==> src/rtl/serial_addsub_if.sv <==
// serial_addsub_if: request/result bundle for the bit-serial adder/subtractor.
//   start, sub, in_a, in_b         : request, driven by the controller (master)
//   busy, done, sum_out,
//   carry_out, overflow            : status/result, driven by the unit (slave)
interface serial_addsub_if #(
  parameter int WIDTH = 4
);
  logic             start;
  logic             sub;
  logic [WIDTH-1:0] in_a;
  logic [WIDTH-1:0] in_b;
  logic             busy;
  logic             done;
  logic [WIDTH-1:0] sum_out;
  logic             carry_out;
  logic             overflow;

  modport master (
    output start, sub, in_a, in_b,
    input  busy, done, sum_out, carry_out, overflow
  );

  modport slave (
    input  start, sub, in_a, in_b,
    output busy, done, sum_out, carry_out, overflow
  );
endinterface

==> src/rtl/serial_addsub.sv <==
// serial_addsub: bit-serial WIDTH-bit adder/subtractor, LSB first, one
// full-adder slice per clock.
//   clk  : rising-edge clock
//   rst  : asynchronous reset, active low
//   bus  : serial_addsub_if.slave
//          start/sub/in_a/in_b sampled only when idle;
//          busy high while shifting, done pulses once when sum_out,
//          carry_out and overflow are updated (held until next completion).
// Subtraction is a + ~b + 1: B is inverted on load and the carry FF is
// seeded with sub. carry_out is therefore "no borrow" in subtract mode.
module serial_addsub #(
  parameter int WIDTH = 4
) (
  input  logic          clk,
  input  logic          rst,
  serial_addsub_if.slave bus
);
  localparam int CW = (WIDTH > 1) ? $clog2(WIDTH) : 1;
  localparam logic [CW-1:0] LAST = CW'(WIDTH - 1);

  typedef enum logic {IDLE, SHIFT} state_t;

  state_t           state;
  logic [WIDTH-1:0] a_sr, b_sr, res_sr;
  logic             cy;
  logic [CW-1:0]    cnt;

  // one full-adder slice on the current LSBs
  logic s_bit, c_nxt;
  logic [WIDTH-1:0] res_nxt;
  assign s_bit   = a_sr[0] ^ b_sr[0] ^ cy;
  assign c_nxt   = (a_sr[0] & b_sr[0]) | (a_sr[0] & cy) | (b_sr[0] & cy);
  assign res_nxt = {s_bit, res_sr[WIDTH-1:1]};

  always_ff @(posedge clk or negedge rst) begin
    if (!rst) begin
      state         <= IDLE;
      a_sr          <= '0;
      b_sr          <= '0;
      res_sr        <= '0;
      cy            <= 1'b0;
      cnt           <= '0;
      bus.busy      <= 1'b0;
      bus.done      <= 1'b0;
      bus.sum_out   <= '0;
      bus.carry_out <= 1'b0;
      bus.overflow  <= 1'b0;
    end else begin
      bus.done <= 1'b0;
      case (state)
        IDLE: begin
          if (bus.start) begin
            a_sr     <= bus.in_a;
            b_sr     <= bus.in_b ^ {WIDTH{bus.sub}};
            cy       <= bus.sub;
            cnt      <= '0;
            bus.busy <= 1'b1;
            state    <= SHIFT;
          end
        end
        SHIFT: begin
          a_sr   <= a_sr >> 1;
          b_sr   <= b_sr >> 1;
          res_sr <= res_nxt;
          cy     <= c_nxt;
          cnt    <= cnt + 1'b1;
          if (cnt == LAST) begin
            // cy here is the carry into the MSB slice
            bus.sum_out   <= res_nxt;
            bus.carry_out <= c_nxt;
            bus.overflow  <= cy ^ c_nxt;
            bus.done      <= 1'b1;
            bus.busy      <= 1'b0;
            state         <= IDLE;
          end
        end
        default: state <= IDLE;
      endcase
    end
  end
endmodule

==> src/flat_wrapper.sv <==
// flat-port wrapper written by rule: the top's interface ports become plain ports
module serial_addsub_flat 
#(
  parameter int WIDTH = 4
)
  (clk, rst, bus_start, bus_sub, bus_in_a, bus_in_b, bus_busy, bus_done, bus_sum_out, bus_carry_out, bus_overflow);
  serial_addsub_if #(.WIDTH(WIDTH)) bus_i ();
  input  logic clk;
  input  logic rst;
  input wire logic [$bits(bus_i.start)-1:0] bus_start;
  input wire logic [$bits(bus_i.sub)-1:0] bus_sub;
  input wire logic [$bits(bus_i.in_a)-1:0] bus_in_a;
  input wire logic [$bits(bus_i.in_b)-1:0] bus_in_b;
  output wire logic [$bits(bus_i.busy)-1:0] bus_busy;
  output wire logic [$bits(bus_i.done)-1:0] bus_done;
  output wire logic [$bits(bus_i.sum_out)-1:0] bus_sum_out;
  output wire logic [$bits(bus_i.carry_out)-1:0] bus_carry_out;
  output wire logic [$bits(bus_i.overflow)-1:0] bus_overflow;
  assign bus_i.start = bus_start;
  assign bus_i.sub = bus_sub;
  assign bus_i.in_a = bus_in_a;
  assign bus_i.in_b = bus_in_b;
  assign bus_busy = bus_i.busy;
  assign bus_done = bus_i.done;
  assign bus_sum_out = bus_i.sum_out;
  assign bus_carry_out = bus_i.carry_out;
  assign bus_overflow = bus_i.overflow;
  serial_addsub #(.WIDTH(WIDTH)) u_core (.clk(clk), .rst(rst), .bus(bus_i));
endmodule
==> config.mk <==
export PLATFORM = ihp-sg13g2
export DESIGN_NAME = serial_addsub_flat
export DESIGN_NICKNAME = d
export VERILOG_FILES = /design/src/rtl/serial_addsub_if.sv /design/src/rtl/serial_addsub.sv /design/src/flat_wrapper.sv
export SDC_FILE = /design/constraint.sdc
export NUM_CORES = 1
export LEC_CHECK = 0
export ABC_AREA = 1
export BUFFER_PORTS_ARGS = -buffer_cell sg13g2_buf_4
export CELL_PAD_IN_SITES_DETAIL_PLACEMENT = 1
export CELL_PAD_IN_SITES_GLOBAL_PLACEMENT = 1
export CORE_MARGIN = 20
export CORE_UTILIZATION = 39
export CTS_CLUSTER_SIZE = 8
export DETAILED_ROUTE_END_ITERATION = 12
export GPL_ROUTABILITY_DRIVEN = 0
export GPL_TIMING_DRIVEN = 0
export PLACE_DENSITY_LB_ADDON = 0.1
export SLEW_MARGIN = 20
export SYNTH_ARGS = -nofsm -noshare
export SYNTH_HDL_FRONTEND = slang
export SYNTH_SLANG_ARGS = --single-unit
==> constraint.sdc <==
create_clock -name clk -period 0.8 [get_ports clk]
set_input_delay 0.12 -clock clk [delete_from_list [all_inputs] [get_ports clk]]
set_output_delay 0.12 -clock clk [all_outputs]
set_load 0.1 [all_outputs]
; ---- Yosys cells after proc, flatten, opt, wreduce, memory -nomap -nowiden
; Index checks and enable logic that the tools add are counted.
; Widths: inputs -> output; s select.
[word_totals]
reg_bits = 24
input_bits = 12
word_cells = 43
[op_classes]
bitwise = 10
n_addsub = 1
n_eq_ne = 3
n_reduce_logical = 2
muxes = 16
[ops]
columns = operator, count
row1 = $pmux 4 s2, 2
row2 = $mux 4, 2
row3 = $mux 1, 7
row4 = $pmux 1 s2, 3
row5 = $ne 2x2->1 const B, 2
row6 = $pmux 2 s2, 1
row7 = $reduce_and 2->1, 2
row8 = $xor 4x4->4, 1
row9 = $and 1x1->1, 3
row10 = $xor 1x1->1, 3
row11 = $add 2x1->2 const B, 1
row12 = $eq 2x2->1 const B, 1
row13 = $mux 2, 1
row14 = $or 1x1->1, 2
row15 = $not 1->1, 1

; ---- Longest topological paths before layout
; Gate-level depths: netlist of run 1.
[logic_depth]
depth_word = 4
mapped_depth = 6
mapped_depth_nobuf = 6

; ---- Least setup slack after synthesis of run 1
; Ideal clock, no wire load.
[synth_timing]
kind = reg-to-reg
startpoint = reg u_core.bus.busy (netlist name)
endpoint = reg u_core.bus.busy (netlist name)
setup_slack_ns = 0.052
setup_ns = 0.119
path_buffers = 0
stages_incl_launch_ff = 2
arrival_ns = 0.629
path_cell_list = dfrbpq_1 a21o_1

; ---- Worst setup path after layout of run 1
[layout_timing]
startpoint = reg u_core.state
endpoint = reg u_core.bus.carry_out (netlist name)
[layout_between]
elab_chain_len = 1
[layout_rtl]
columns = item, line_no
row1 = start: declaration, serial_addsub.sv:23  ; state_t state;
row2 = start signal: assignment, serial_addsub.sv:37  ; state <= IDLE;
row3 = start signal: assignment, serial_addsub.sv:58  ; state <= SHIFT;
row4 = start signal: assignment, serial_addsub.sv:74  ; state <= IDLE;
row5 = $reduce_and 2->1 (no source line), -
; Every way passes these cells.
; A chain may end at the register's enable or synchronous reset.

==> results of run 1 <==
==> Yosys cell counts, types with 2 or more instances <==
master / count
sg13g2_nor3_1: 2
sg13g2_dfrbpq_1: 23
sg13g2_buf_2: 2
sg13g2_o21ai_1: 11
sg13g2_inv_1: 7
sg13g2_nand2_1: 30
sg13g2_a21oi_1: 2
sg13g2_a22oi_1: 4
sg13g2_xnor2_1: 5
sg13g2_mux2_1: 2
sg13g2_nand3_1: 5
==> path summary, 6_finish.rpt <==
check	end	start	cells after the start	slack (ns)
min in group asynchronous	u_core.b_sr[3]	rst	2	0.19
setup reg to reg	u_core.bus.carry_out	u_core.state	5	0.02
hold / removal	u_core.a_sr[3]	bus_in_a[3]	3	0.09
max in group asynchronous	u_core.res_sr[3]	rst	3	0.30
hold reg to reg	u_core.bus.sum_out[0]	u_core.bus.sum_out[0]	2	0.30
setup / recovery	u_core.bus.carry_out	u_core.state	5	0.02
==> metrics by stage <==
stage          cells  instance area, µm²
2_1_floorplan    102                1851
3_3_place_gp     121                2126
3_5_place_dp     128                2177
4_1_cts          140                2328
5_1_grt          144                2386
6_report         144                2386
==> cells in the final DEF, fill, tap and decap left out <==
master	count
sg13g2_nor2b_2	1
sg13g2_buf_16	1
sg13g2_mux2_1	2
sg13g2_buf_2	8
sg13g2_nor2_2	1
sg13g2_nand3_1	5
sg13g2_a21oi_1	2
sg13g2_buf_4	20
sg13g2_buf_8	3
sg13g2_dfrbpq_1	20
sg13g2_inv_1	8
sg13g2_nor2_1	1
sg13g2_o21ai_1	11
sg13g2_inv_8	1
sg13g2_nor2b_1	1
sg13g2_inv_2	1
sg13g2_xnor2_1	5
sg13g2_nor3_2	1
sg13g2_nand2_1	30
sg13g2_buf_1	13
sg13g2_a22oi_1	4
sg13g2_nor3_1	1
sg13g2_dfrbpq_2	3
sg13g2_a21o_1	1
==> routing by layer <==
layer / wire (µm) / track usage [%]
Metal4: 23 / 0
Metal5: 0 / 0
Metal3: 1375 / 6.603
Metal2: 2026 / 11.75
==> area by class of cell <==
| cell class | instances | area (µm²) | area share (%) |
|---|---|---|---|
| clock buffer | 5 | 45.36 | 1.901 |
| multi-input combinational | 66 | 611.5 | 25.63 |
| inverter | 9 | 63.50 | 2.662 |
| buffer | 3 | 47.17 | 1.977 |
| clock inverter | 1 | 5.443 | 0.2281 |
| sequential | 23 | 1132 | 47.45 |
| timing repair buffer | 37 | 480.8 | 20.15 |
==> report_power, final <==
part | switching (W) | internal (W)
registers | 0.000187 | 0.00217
logic | 0.00102 | 0.000678
clock network | 0.000241 | 0.000129
==> what timing repair did <==
action                     4_1_cts  5_1_grt
pin swaps                        0        1
resized for setup                8        8
hold buffers                     0        0
setup endpoints to repair       21       19
setup buffers                    6        5
==> state kept, by name, summed over array words and instances (netlist names) <==
register and count:
u_core.bus.overflow 1, u_core.bus.busy 1, u_core.b_sr 4, u_core.cnt 2, u_core.bus.done 1, u_core.res_sr 3
u_core.bus.sum_out 4, u_core.state 1, u_core.cy 1, u_core.a_sr 4, u_core.bus.carry_out 1
==> tightest hold or removal path, cell delays in order <==
cell and delay (ns):
sg13g2_buf_4 0.06, sg13g2_inv_1 0.03, sg13g2_o21ai_1 0.06
==> logic make-up (layout without fill, tap and decap cells) <==
| group | Yosys count | after routing | share of synthesized area, % |
|---|---|---|---|
| AND/OR/NAND/NOR | 41 | 41 | 17.35 |
| XOR/XNOR | 5 | 5 | 3.922 |
| buffers and inverters | 13 | 55 | 6.471 |
| flip-flops | 23 | 23 | 60.89 |
| multiplexers | 2 | 2 | 1.961 |
| AO/OA/AOI/OAI | 18 | 18 | 9.404 |
==> results.py, run 1 <==
metrics = {
    "die": {
        "design.die.area_um2": 11860,
        "floorplan.tapcells": 0,
        "die-width_um": 108.9,
        "design.core.area_um2": 4411,
        "std_cell_rows": 17,
        "dieHeight_um": 108.9,
        "top_level_ports": 20,
        "initial_cell_density_of_the_core_pct": 41.96,
    },
    "pwr": {
        "largest_voltage_drop_on_the_vdd_net_v": 0.008270,
        "p_leak_nw": 130.6,
        "total_power_w": 0.004424,
        "pwr_density_cell_nw_per_um2": 1854,
    },
    "timing": {
        "drv_slew": 0,
        "holdWs_ns": 0.08627,
        "achievable-frequency_mhz": 1280,
        "worst_clock_skew_ns": 0.008841,
        "setup_viol_count_final": 0,
        "period_needed_ns": 0.7813,
        "maxSlewHeadroom_pct": 90.81,
        "fin_crit_sh_pct": 97.66,
        "grt_setup_unrepaired": "true",
        "final_layout_setup_total_negative_slack_ns": 0,
        "drv_fanout": 0,
        "slew_at_the_pin_with_the_worst_max_slew_slack_ns": 0.2305,
        "final_critical_path_setup_slack_ns": 0.01873,
        "final_hold_violations": 0,
    },
    "cts": {
        "numCtsBuffers": 5,
        "cts.clk_slew.worst_paths_ns": 0.07,
        "clock_latency_ns": 0.20,
        "cts.root.buffer_cell": "sg13g2_buf_2",
        "clock-sinks": 23,
        "cts_htree_levels": 2,
        "cts_tree": "done",
        "ctsLongestPathBuffers": 2,
    },
    "detailed_routing": {
        "drc_errors": 0,
        "first_pass_iters": 4,
        "dr.first_iter.drc_count": 17,
        "avgRoutedWirePerCell_um": 23.78,
        "remaining_number_of_nets_flagged_by_the_antenna_check_after_routing": 0,
        "num_vias": 770,
        "drt_wl_total_um": 3425,
        "drt-vias-per-instance": 5.347,
    },
    "yosys": {
        "mappedNetlistArea_um2": 1851,
        "yosysSeqAreaShare_pct": 60.89,
        "seq_cells_post_synth": 23,
        "post_synth.cell_area_avg_um2": 18.14,
        "synth_top_cells_by_area": "sg13g2_dfrbpq_1, sg13g2_nand2_1, sg13g2_o21ai_1, sg13g2_xnor2_1, sg13g2_nand3_1",
        "number_of_distinct_library_cells_after_synthesis": 20,
        "synth.top_cell.area_share_pct": 60.89,
        "syn-instance-count": 102,
        "synth_top_flop_cell": "sg13g2_dfrbpq_1",
        "synth_nets": 114,
        "synth_area_leader_cell": "sg13g2_dfrbpq_1",
        "synth.yosys.warnings": 1,
    },
    "worst_setup_path": {
        "timing.critical_path.cells": "nand3_1 > buf_4 > buf_16 > inv_8 > mux2_1",
        "cpMaxStageDelayCell": "sg13g2_dfrbpq_2",
        "critical_path.n_buffers_inverters": 3,
        "cp-end-kind": "flip-flop",
        "cpPeakStageDelay_ns": 0.24,
        "cpLargestDelayFamily": "flip-flops",
        "worst-path-max-fanout": 7,
        "critical_path_class": "reg -> reg",
        "critical_path_required_ns": 0.90,
        "critical_path.startpoint_type": "flip-flop",
        "worst-endpoint-arrival_ns": 0.88,
    },
    "placement": {
        "dp_hpwl_um": 2588,
        "dp_slack_ns": -0.1568,
        "buffer_ports.inserted": 19,
    },
    "status": {
        "run_status": "completed",
    },
    "finish": {
        "final_net_count": 157,
        "finish.utilization_pct": 54.09,
        "final.fill_count": 291,
        "area_growth_from_synthesis_to_layout_pct": 28.92,
        "layout_cell_share_with_drive_strength_beyond_1_pct": 27.78,
        "num_antenna_cells": 0,
    },
    "hold_path": {
        "min-delay-path-class": "in -> reg",
    },
    "global_routing": {
        "grt_overflow": 0,
        "pin_count_of_the_biggest_net_entering_global_routing": 9,
        "antenna_found_initial": 0,
        "global_route_wire_length_before_repair_um": 5709,
        "grt_pass1_vias": 884,
        "track_usage_pct": 4.420,
    },
    "run": {
        "max_cap_violations": 0,
    },
}
No activity file was read; power rests on OpenSTA's default activity.
==> run 2: changes to the inputs <==
Settings changed: RECOVER_POWER from default to 50.
==> results.py, run 2 (synthesis results as in run 1) <==
metrics = {
    "worst_setup_path": {
        "critical_path_required_ns": 0.90,
        "worst-endpoint-arrival_ns": 0.88,
        "timing.critical_path.cells": "nand3_1 > buf_4 > buf_16 > inv_8 > mux2_1",
        "cpPeakStageDelay_ns": 0.24,
        "critical_path.startpoint_type": "flip-flop",
        "worst-path-max-fanout": 7,
        "rr_worst_depth": 5,
        "cp-end-kind": "flip-flop",
        "critical_path_class": "reg -> reg",
        "cpMaxStageDelayCell": "sg13g2_dfrbpq_2",
    },
    "timing": {
        "worst_clock_skew_ns": 0.008841,
        "grt_setup_unrepaired": "true",
        "drv_slew": 0,
        "final_hold_violations": 0,
        "maxSlewHeadroom_pct": 90.81,
        "final_critical_path_setup_slack_ns": 0.01873,
        "achievable-frequency_mhz": 1280,
        "drv_fanout": 0,
        "period_needed_ns": 0.7813,
        "fin_crit_sh_pct": 97.66,
        "slew_at_the_pin_with_the_worst_max_slew_slack_ns": 0.2305,
        "setup_viol_count_final": 0,
    },
    "die": {
        "initial_cell_density_of_the_core_pct": 41.96,
        "die-width_um": 108.9,
        "design.core.area_um2": 4411,
        "std_cell_rows": 17,
        "top_level_ports": 20,
        "design.die.area_um2": 11860,
        "floorplan.tapcells": 0,
        "dieHeight_um": 108.9,
    },
    "cts": {
        "cts_htree_levels": 2,
        "cts.clk_slew.worst_paths_ns": 0.07,
        "cts.root.buffer_cell": "sg13g2_buf_2",
        "ctsLongestPathBuffers": 2,
        "cts_tree": "done",
        "numCtsBuffers": 5,
        "cts_hold_buffers": 0,
        "clock-sinks": 23,
        "clock_latency_ns": 0.20,
    },
    "detailed_routing": {
        "remaining_number_of_nets_flagged_by_the_antenna_check_after_routing": 0,
        "drt-vias-per-instance": 5.347,
        "avgRoutedWirePerCell_um": 23.76,
        "drc_errors": 0,
        "drt_wl_total_um": 3422,
        "num_vias": 770,
        "dr.first_iter.drc_count": 17,
        "first_pass_iters": 4,
    },
    "pwr": {
        "pwr_density_cell_nw_per_um2": 1854,
        "largest_voltage_drop_on_the_vdd_net_v": 0.008270,
        "total_power_w": 0.004423,
        "p_leak_nw": 130.4,
    },
    "hold_path": {
        "min-delay-path-class": "in -> reg",
        "min_path_cells": 3,
    },
    "global_routing": {
        "pin_count_of_the_biggest_net_entering_global_routing": 9,
        "global_route_wire_length_before_repair_um": 5709,
        "grt_overflow": 0,
        "track_usage_pct": 4.420,
        "grt_pass1_vias": 884,
        "antenna_found_initial": 0,
    },
    "finish": {
        "num_antenna_cells": 0,
        "layout_commonest_cell": "sg13g2_nand2_1",
        "layout_cell_share_with_drive_strength_beyond_1_pct": 27.08,
        "most-common-layout-cells": "sg13g2_nand2_1, sg13g2_dfrbpq_1, sg13g2_buf_4",
        "area_growth_from_synthesis_to_layout_pct": 28.92,
        "final_net_count": 157,
        "reg_top3": "u_core.a_sr: 4 flops, u_core.b_sr: 4 flops, u_core.bus.sum_out: 4 flops",
        "final.fill_count": 291,
    },
    "placement": {
        "buffer_ports.inserted": 19,
        "dp_slack_ns": -0.1568,
        "dp_hpwl_um": 2588,
    },
    "status": {
        "run_status": "completed",
    },
    "run": {
        "max_cap_violations": 0,
    },
}
run 2: changes by cell type in the layout (fill, tap and decap cells not counted), sizes merged:
| cell | before | now |
|---|---|---|
| dlygate4sd2 | 0 | 1 |
| buf | 45 | 44 |
run 2: final timing paths:
path                                       start                    end  slack, ns
setup / recovery                    u_core.state   u_core.bus.carry_out       0.02
hold / removal                       bus_in_a[3]         u_core.a_sr[3]       0.09
setup reg to reg                    u_core.state   u_core.bus.carry_out       0.02
hold reg to reg            u_core.bus.sum_out[0]  u_core.bus.sum_out[0]       0.30
max in group asynchronous                    rst       u_core.res_sr[3]       0.20
min in group asynchronous                    rst         u_core.b_sr[3]       0.30
run 2: stage by stage:
step | instance area [µm²] | util, % | hold WS (ns) | instances | TNS [ns]
6_report | 2386 | 54.09 | 0.08627 | 144 | 0
3_5_place_dp | 2177 | 49.36 | 0.2836 | 128 | -1.381
2_1_floorplan | 1851 | - | 0.2170 | 102 | 0
3_3_place_gp | 2126 | 48.21 | 0.2722 | 121 | 0
5_1_grt | 2386 | 54.09 | 0.07260 | 144 | -0.1704
4_1_cts | 2328 | 52.78 | 0.08177 | 140 | -0.06266
run 2: timing repair:
item | 4_1_cts | 5_1_grt
setup buffers | 6 | 5
pin swaps | 0 | 1
endpoints found under the setup margin | 21 | 19
resized for setup | 8 | 8
run 2: report_power, final:
part	switching (W)	internal, W	total, W
Clock	0.000241	0.000129	0.000370
Sequential	0.000187	0.00217	0.00236
Combinational	0.00102	0.000678	0.00169
run 2: cell type report:
type | count | area, µm² | area share [%]
flip-flops and latches | 23 | 1132 | 47.45
clock buffers | 5 | 45.36 | 1.901
multi-input cells | 66 | 611.5 | 25.63
inverters | 9 | 63.50 | 2.662
plain buffers | 3 | 47.17 | 1.977
clock inverters | 1 | 5.443 | 0.2281
repair buffers | 37 | 480.8 | 20.15
run 2: critical path, delay by kind of cell, from the launching register on:
| family | cells | cell delay, ns |
|---|---|---|
| AND/OR/NAND/NOR | 1 | 0.09 |
| multiplexers | 1 | 0.14 |
| flip-flops | 1 | 0.24 |
| buffers and inverters | 3 | 0.21 |
run 2: per-layer routing:
layer   GRT usage (%)  wire [µm]  up-vias
Metal5              0          0        -
Metal4              0         23        0
Metal3          6.603       1374        8
Metal2          11.75       2023      330
Metal1              -          -      432
==> run 3: changes to the inputs <==
Settings changed: ABC_AREA 1 to default, CORE_UTILIZATION 39 to 40.
==> results.py, run 3 <==
metrics = {
    "pwr": {
        "pwr_density_cell_nw_per_um2": 1977,
        "p_leak_nw": 137.5,
        "largest_voltage_drop_on_the_vdd_net_v": 0.006318,
    },
    "worst_setup_path": {
        "r2r_setup_slack_ns": 0.05,
        "cp-end-kind": "flip-flop",
        "critical_path_required_ns": 0.88,
        "critical_path.startpoint_type": "flip-flop",
        "worst-endpoint-arrival_ns": 0.83,
        "critical_path_class": "reg -> reg",
        "r2r-start": "u_core.cnt[1]",
        "worst-path-max-fanout": 7,
        "r2r-end": "u_core.bus.sum_out[0]",
        "rr_worst_depth": 3,
    },
    "run": {
        "max_cap_violations": 0,
    },
    "yosys": {
        "synthMostInstantiatedCell": "sg13g2_dfrbpq_1",
        "synth_top_cells_by_area": "sg13g2_dfrbpq_1, sg13g2_mux2_1, sg13g2_a21oi_1, sg13g2_o21ai_1, sg13g2_xnor2_1",
        "synth_area_leader_cell": "sg13g2_dfrbpq_1",
        "synth_nets": 104,
        "synth.top_cell.area_share_pct": 59.77,
        "yosysSeqAreaShare_pct": 59.77,
        "synth.yosys.warnings": 1,
        "number_of_distinct_library_cells_after_synthesis": 21,
        "synth_commonest_cells": "sg13g2_dfrbpq_1, sg13g2_mux2_1, sg13g2_a21oi_1, sg13g2_o21ai_1, sg13g2_nand2_1",
        "synth_top_flop_cell": "sg13g2_dfrbpq_1",
        "seq_cells_post_synth": 23,
        "post_synth.cell_area_avg_um2": 20.49,
        "mappedNetlistArea_um2": 1885,
        "syn-instance-count": 92,
    },
    "detailed_routing": {
        "remaining_number_of_nets_flagged_by_the_antenna_check_after_routing": 0,
        "metal3_wirelength_um": 1362,
        "first_pass_iters": 3,
        "drt_wl_total_um": 3014,
        "metal4_length_um": 22,
        "wl_metal2_um": 1629,
        "num_vias": 721,
        "drt-vias-per-instance": 5.862,
        "drc_errors": 0,
        "dr.first_iter.drc_count": 17,
        "avgRoutedWirePerCell_um": 24.50,
    },
    "global_routing": {
        "grt_overflow": 0,
        "antenna_found_initial": 0,
        "global_route_wire_length_before_repair_um": 4903,
        "grt_pass1_vias": 795,
        "track_usage_pct": 3.746,
        "pin_count_of_the_biggest_net_entering_global_routing": 9,
    },
    "die": {
        "floorplan.tapcells": 0,
        "dieHeight_um": 108.7,
        "design.core.area_um2": 4380,
        "die-width_um": 108.7,
        "design.die.area_um2": 11800,
        "initial_cell_density_of_the_core_pct": 43.04,
        "top_level_ports": 20,
        "std_cell_rows": 17,
    },
    "timing": {
        "worst_clock_skew_ns": 0.01314,
        "period_needed_ns": 0.7485,
        "grt_setup_unrepaired": "false",
        "fin_crit_sh_pct": 93.56,
        "slew_at_the_pin_with_the_worst_max_slew_slack_ns": 0.2361,
        "final_hold_violations": 0,
        "setup_viol_count_final": 0,
        "holdWs_ns": 0.07974,
        "drv_fanout": 0,
        "achievable-frequency_mhz": 1336,
        "drv_slew": 0,
        "maxSlewHeadroom_pct": 90.58,
    },
    "cts": {
        "ctsLongestPathBuffers": 2,
        "numCtsBuffers": 5,
        "cts_hold_buffers": 0,
        "cts.root.buffer_cell": "sg13g2_buf_2",
        "clock-sinks": 23,
        "clock_latency_ns": 0.20,
        "cts.clk_slew.worst_paths_ns": 0.07,
        "cts_tree": "done",
        "cts_htree_levels": 2,
    },
    "placement": {
        "dp_hpwl_um": 2297,
        "buffer_ports.inserted": 18,
        "dp.cells": 116,
    },
    "finish": {
        "reg_top3": "u_core.a_sr: 4 flops, u_core.b_sr: 4 flops, u_core.bus.sum_out: 4 flops",
        "num_antenna_cells": 0,
        "most-common-layout-cells": "sg13g2_dfrbpq_1, sg13g2_buf_4, sg13g2_mux2_1",
        "area_growth_from_synthesis_to_layout_pct": 18.77,
        "final_cell_count_no_fill": 123,
        "layout_commonest_cell": "sg13g2_dfrbpq_1",
        "layout_cell_share_with_drive_strength_beyond_1_pct": 23.58,
        "finish.utilization_pct": 51.12,
        "final_net_count": 136,
    },
    "hold_path": {
        "min-delay-path-class": "in -> reg",
        "min_path_cells": 3,
        "holdPathEnd": "u_core.a_sr[3]",
        "worst_hold_startpoint": "bus_in_a[3]",
    },
    "status": {
        "run_status": "completed",
    },
}
-- run 3: critical path: stages (launching register included) --
cell and delay, ns:
sg13g2_dfrbpq_1 0.22, sg13g2_nand3_1 0.16, sg13g2_inv_4 0.08, sg13g2_mux2_1 0.17
-- run 3: per-layer routing --
metal	vias to the layer above	GRT usage (%)	share of wire (%)
Metal1	391	-	-
Metal2	328	9.212	54
Metal3	2	6.153	45
Metal4	0	0	0.73
Metal5	-	0	0
-- run 3: area by class of cell --
type	instances	area (µm²)
multi-input cells	59	671.3
repair buffers	26	321.1
plain buffers	3	25.40
flip-flops and latches	23	1132
clock buffers	5	45.36
fillers	282	2141
clock inverters	1	5.443
inverters	6	38.10
-- run 3: worst max path at each step --
stage / startpoint / end / slack (ns) / depth (start not counted)
6_report: u_core.cnt[1] / u_core.bus.sum_out[0] / 0.05 / 3
5_1_grt: u_core.cy / u_core.res_sr[3] / 0.0009 / 3
4_1_cts: u_core.state / u_core.bus.sum_out[0] / 0.004 / 4
3_5_place_dp: bus_start / u_core.a_sr[0] / -0.1 / 6
3_3_place_gp: u_core.state / u_core.bus.overflow / -0.02 / 4
2_1_floorplan: u_core.state / u_core.bus.overflow / 0.03 / 4
-- run 3: cells by family (layout without fill, tap and decap cells) --
group | count (synthesis) | after routing | synth area share (%)
buf+inv | 10 | 41 | 4.620
xor+xnor | 7 | 7 | 5.390
compound gates | 19 | 19 | 9.525
simple gates | 21 | 21 | 9.144
flops | 23 | 23 | 59.77
mux | 12 | 12 | 11.55
-- run 3: repair_timing --
item | in CTS | in global routing
setup buffers | 2 | 0
pin swaps | 0 | 1
cloned | 0 | 0
endpoints found under the setup margin | 8 | 9
resized for setup | 1 | 3
-- run 3: stage by stage --
stage / TNS (ns) / power (W) / setup slack (ns) / instance area [µm²]
3_5_place_dp: -0.7163 / 0.004114 / -0.09564 / 2190
4_1_cts: 0 / 0.004484 / 0.003730 / 2257
3_3_place_gp: -0.1156 / 0.004062 / -0.02379 / 2146
5_1_grt: 0 / 0.004628 / 0.0009360 / 2239
2_1_floorplan: 0 / 0.003673 / 0.02689 / 1885
6_report: 0 / 0.004426 / 0.05154 / 2239
-- run 3: power by group --
group	internal (W)	switching, W	total [W]
clock network	0.000129	0.000240	0.000369
logic	0.000637	0.000977	0.00161
registers	0.00223	0.000212	0.00244
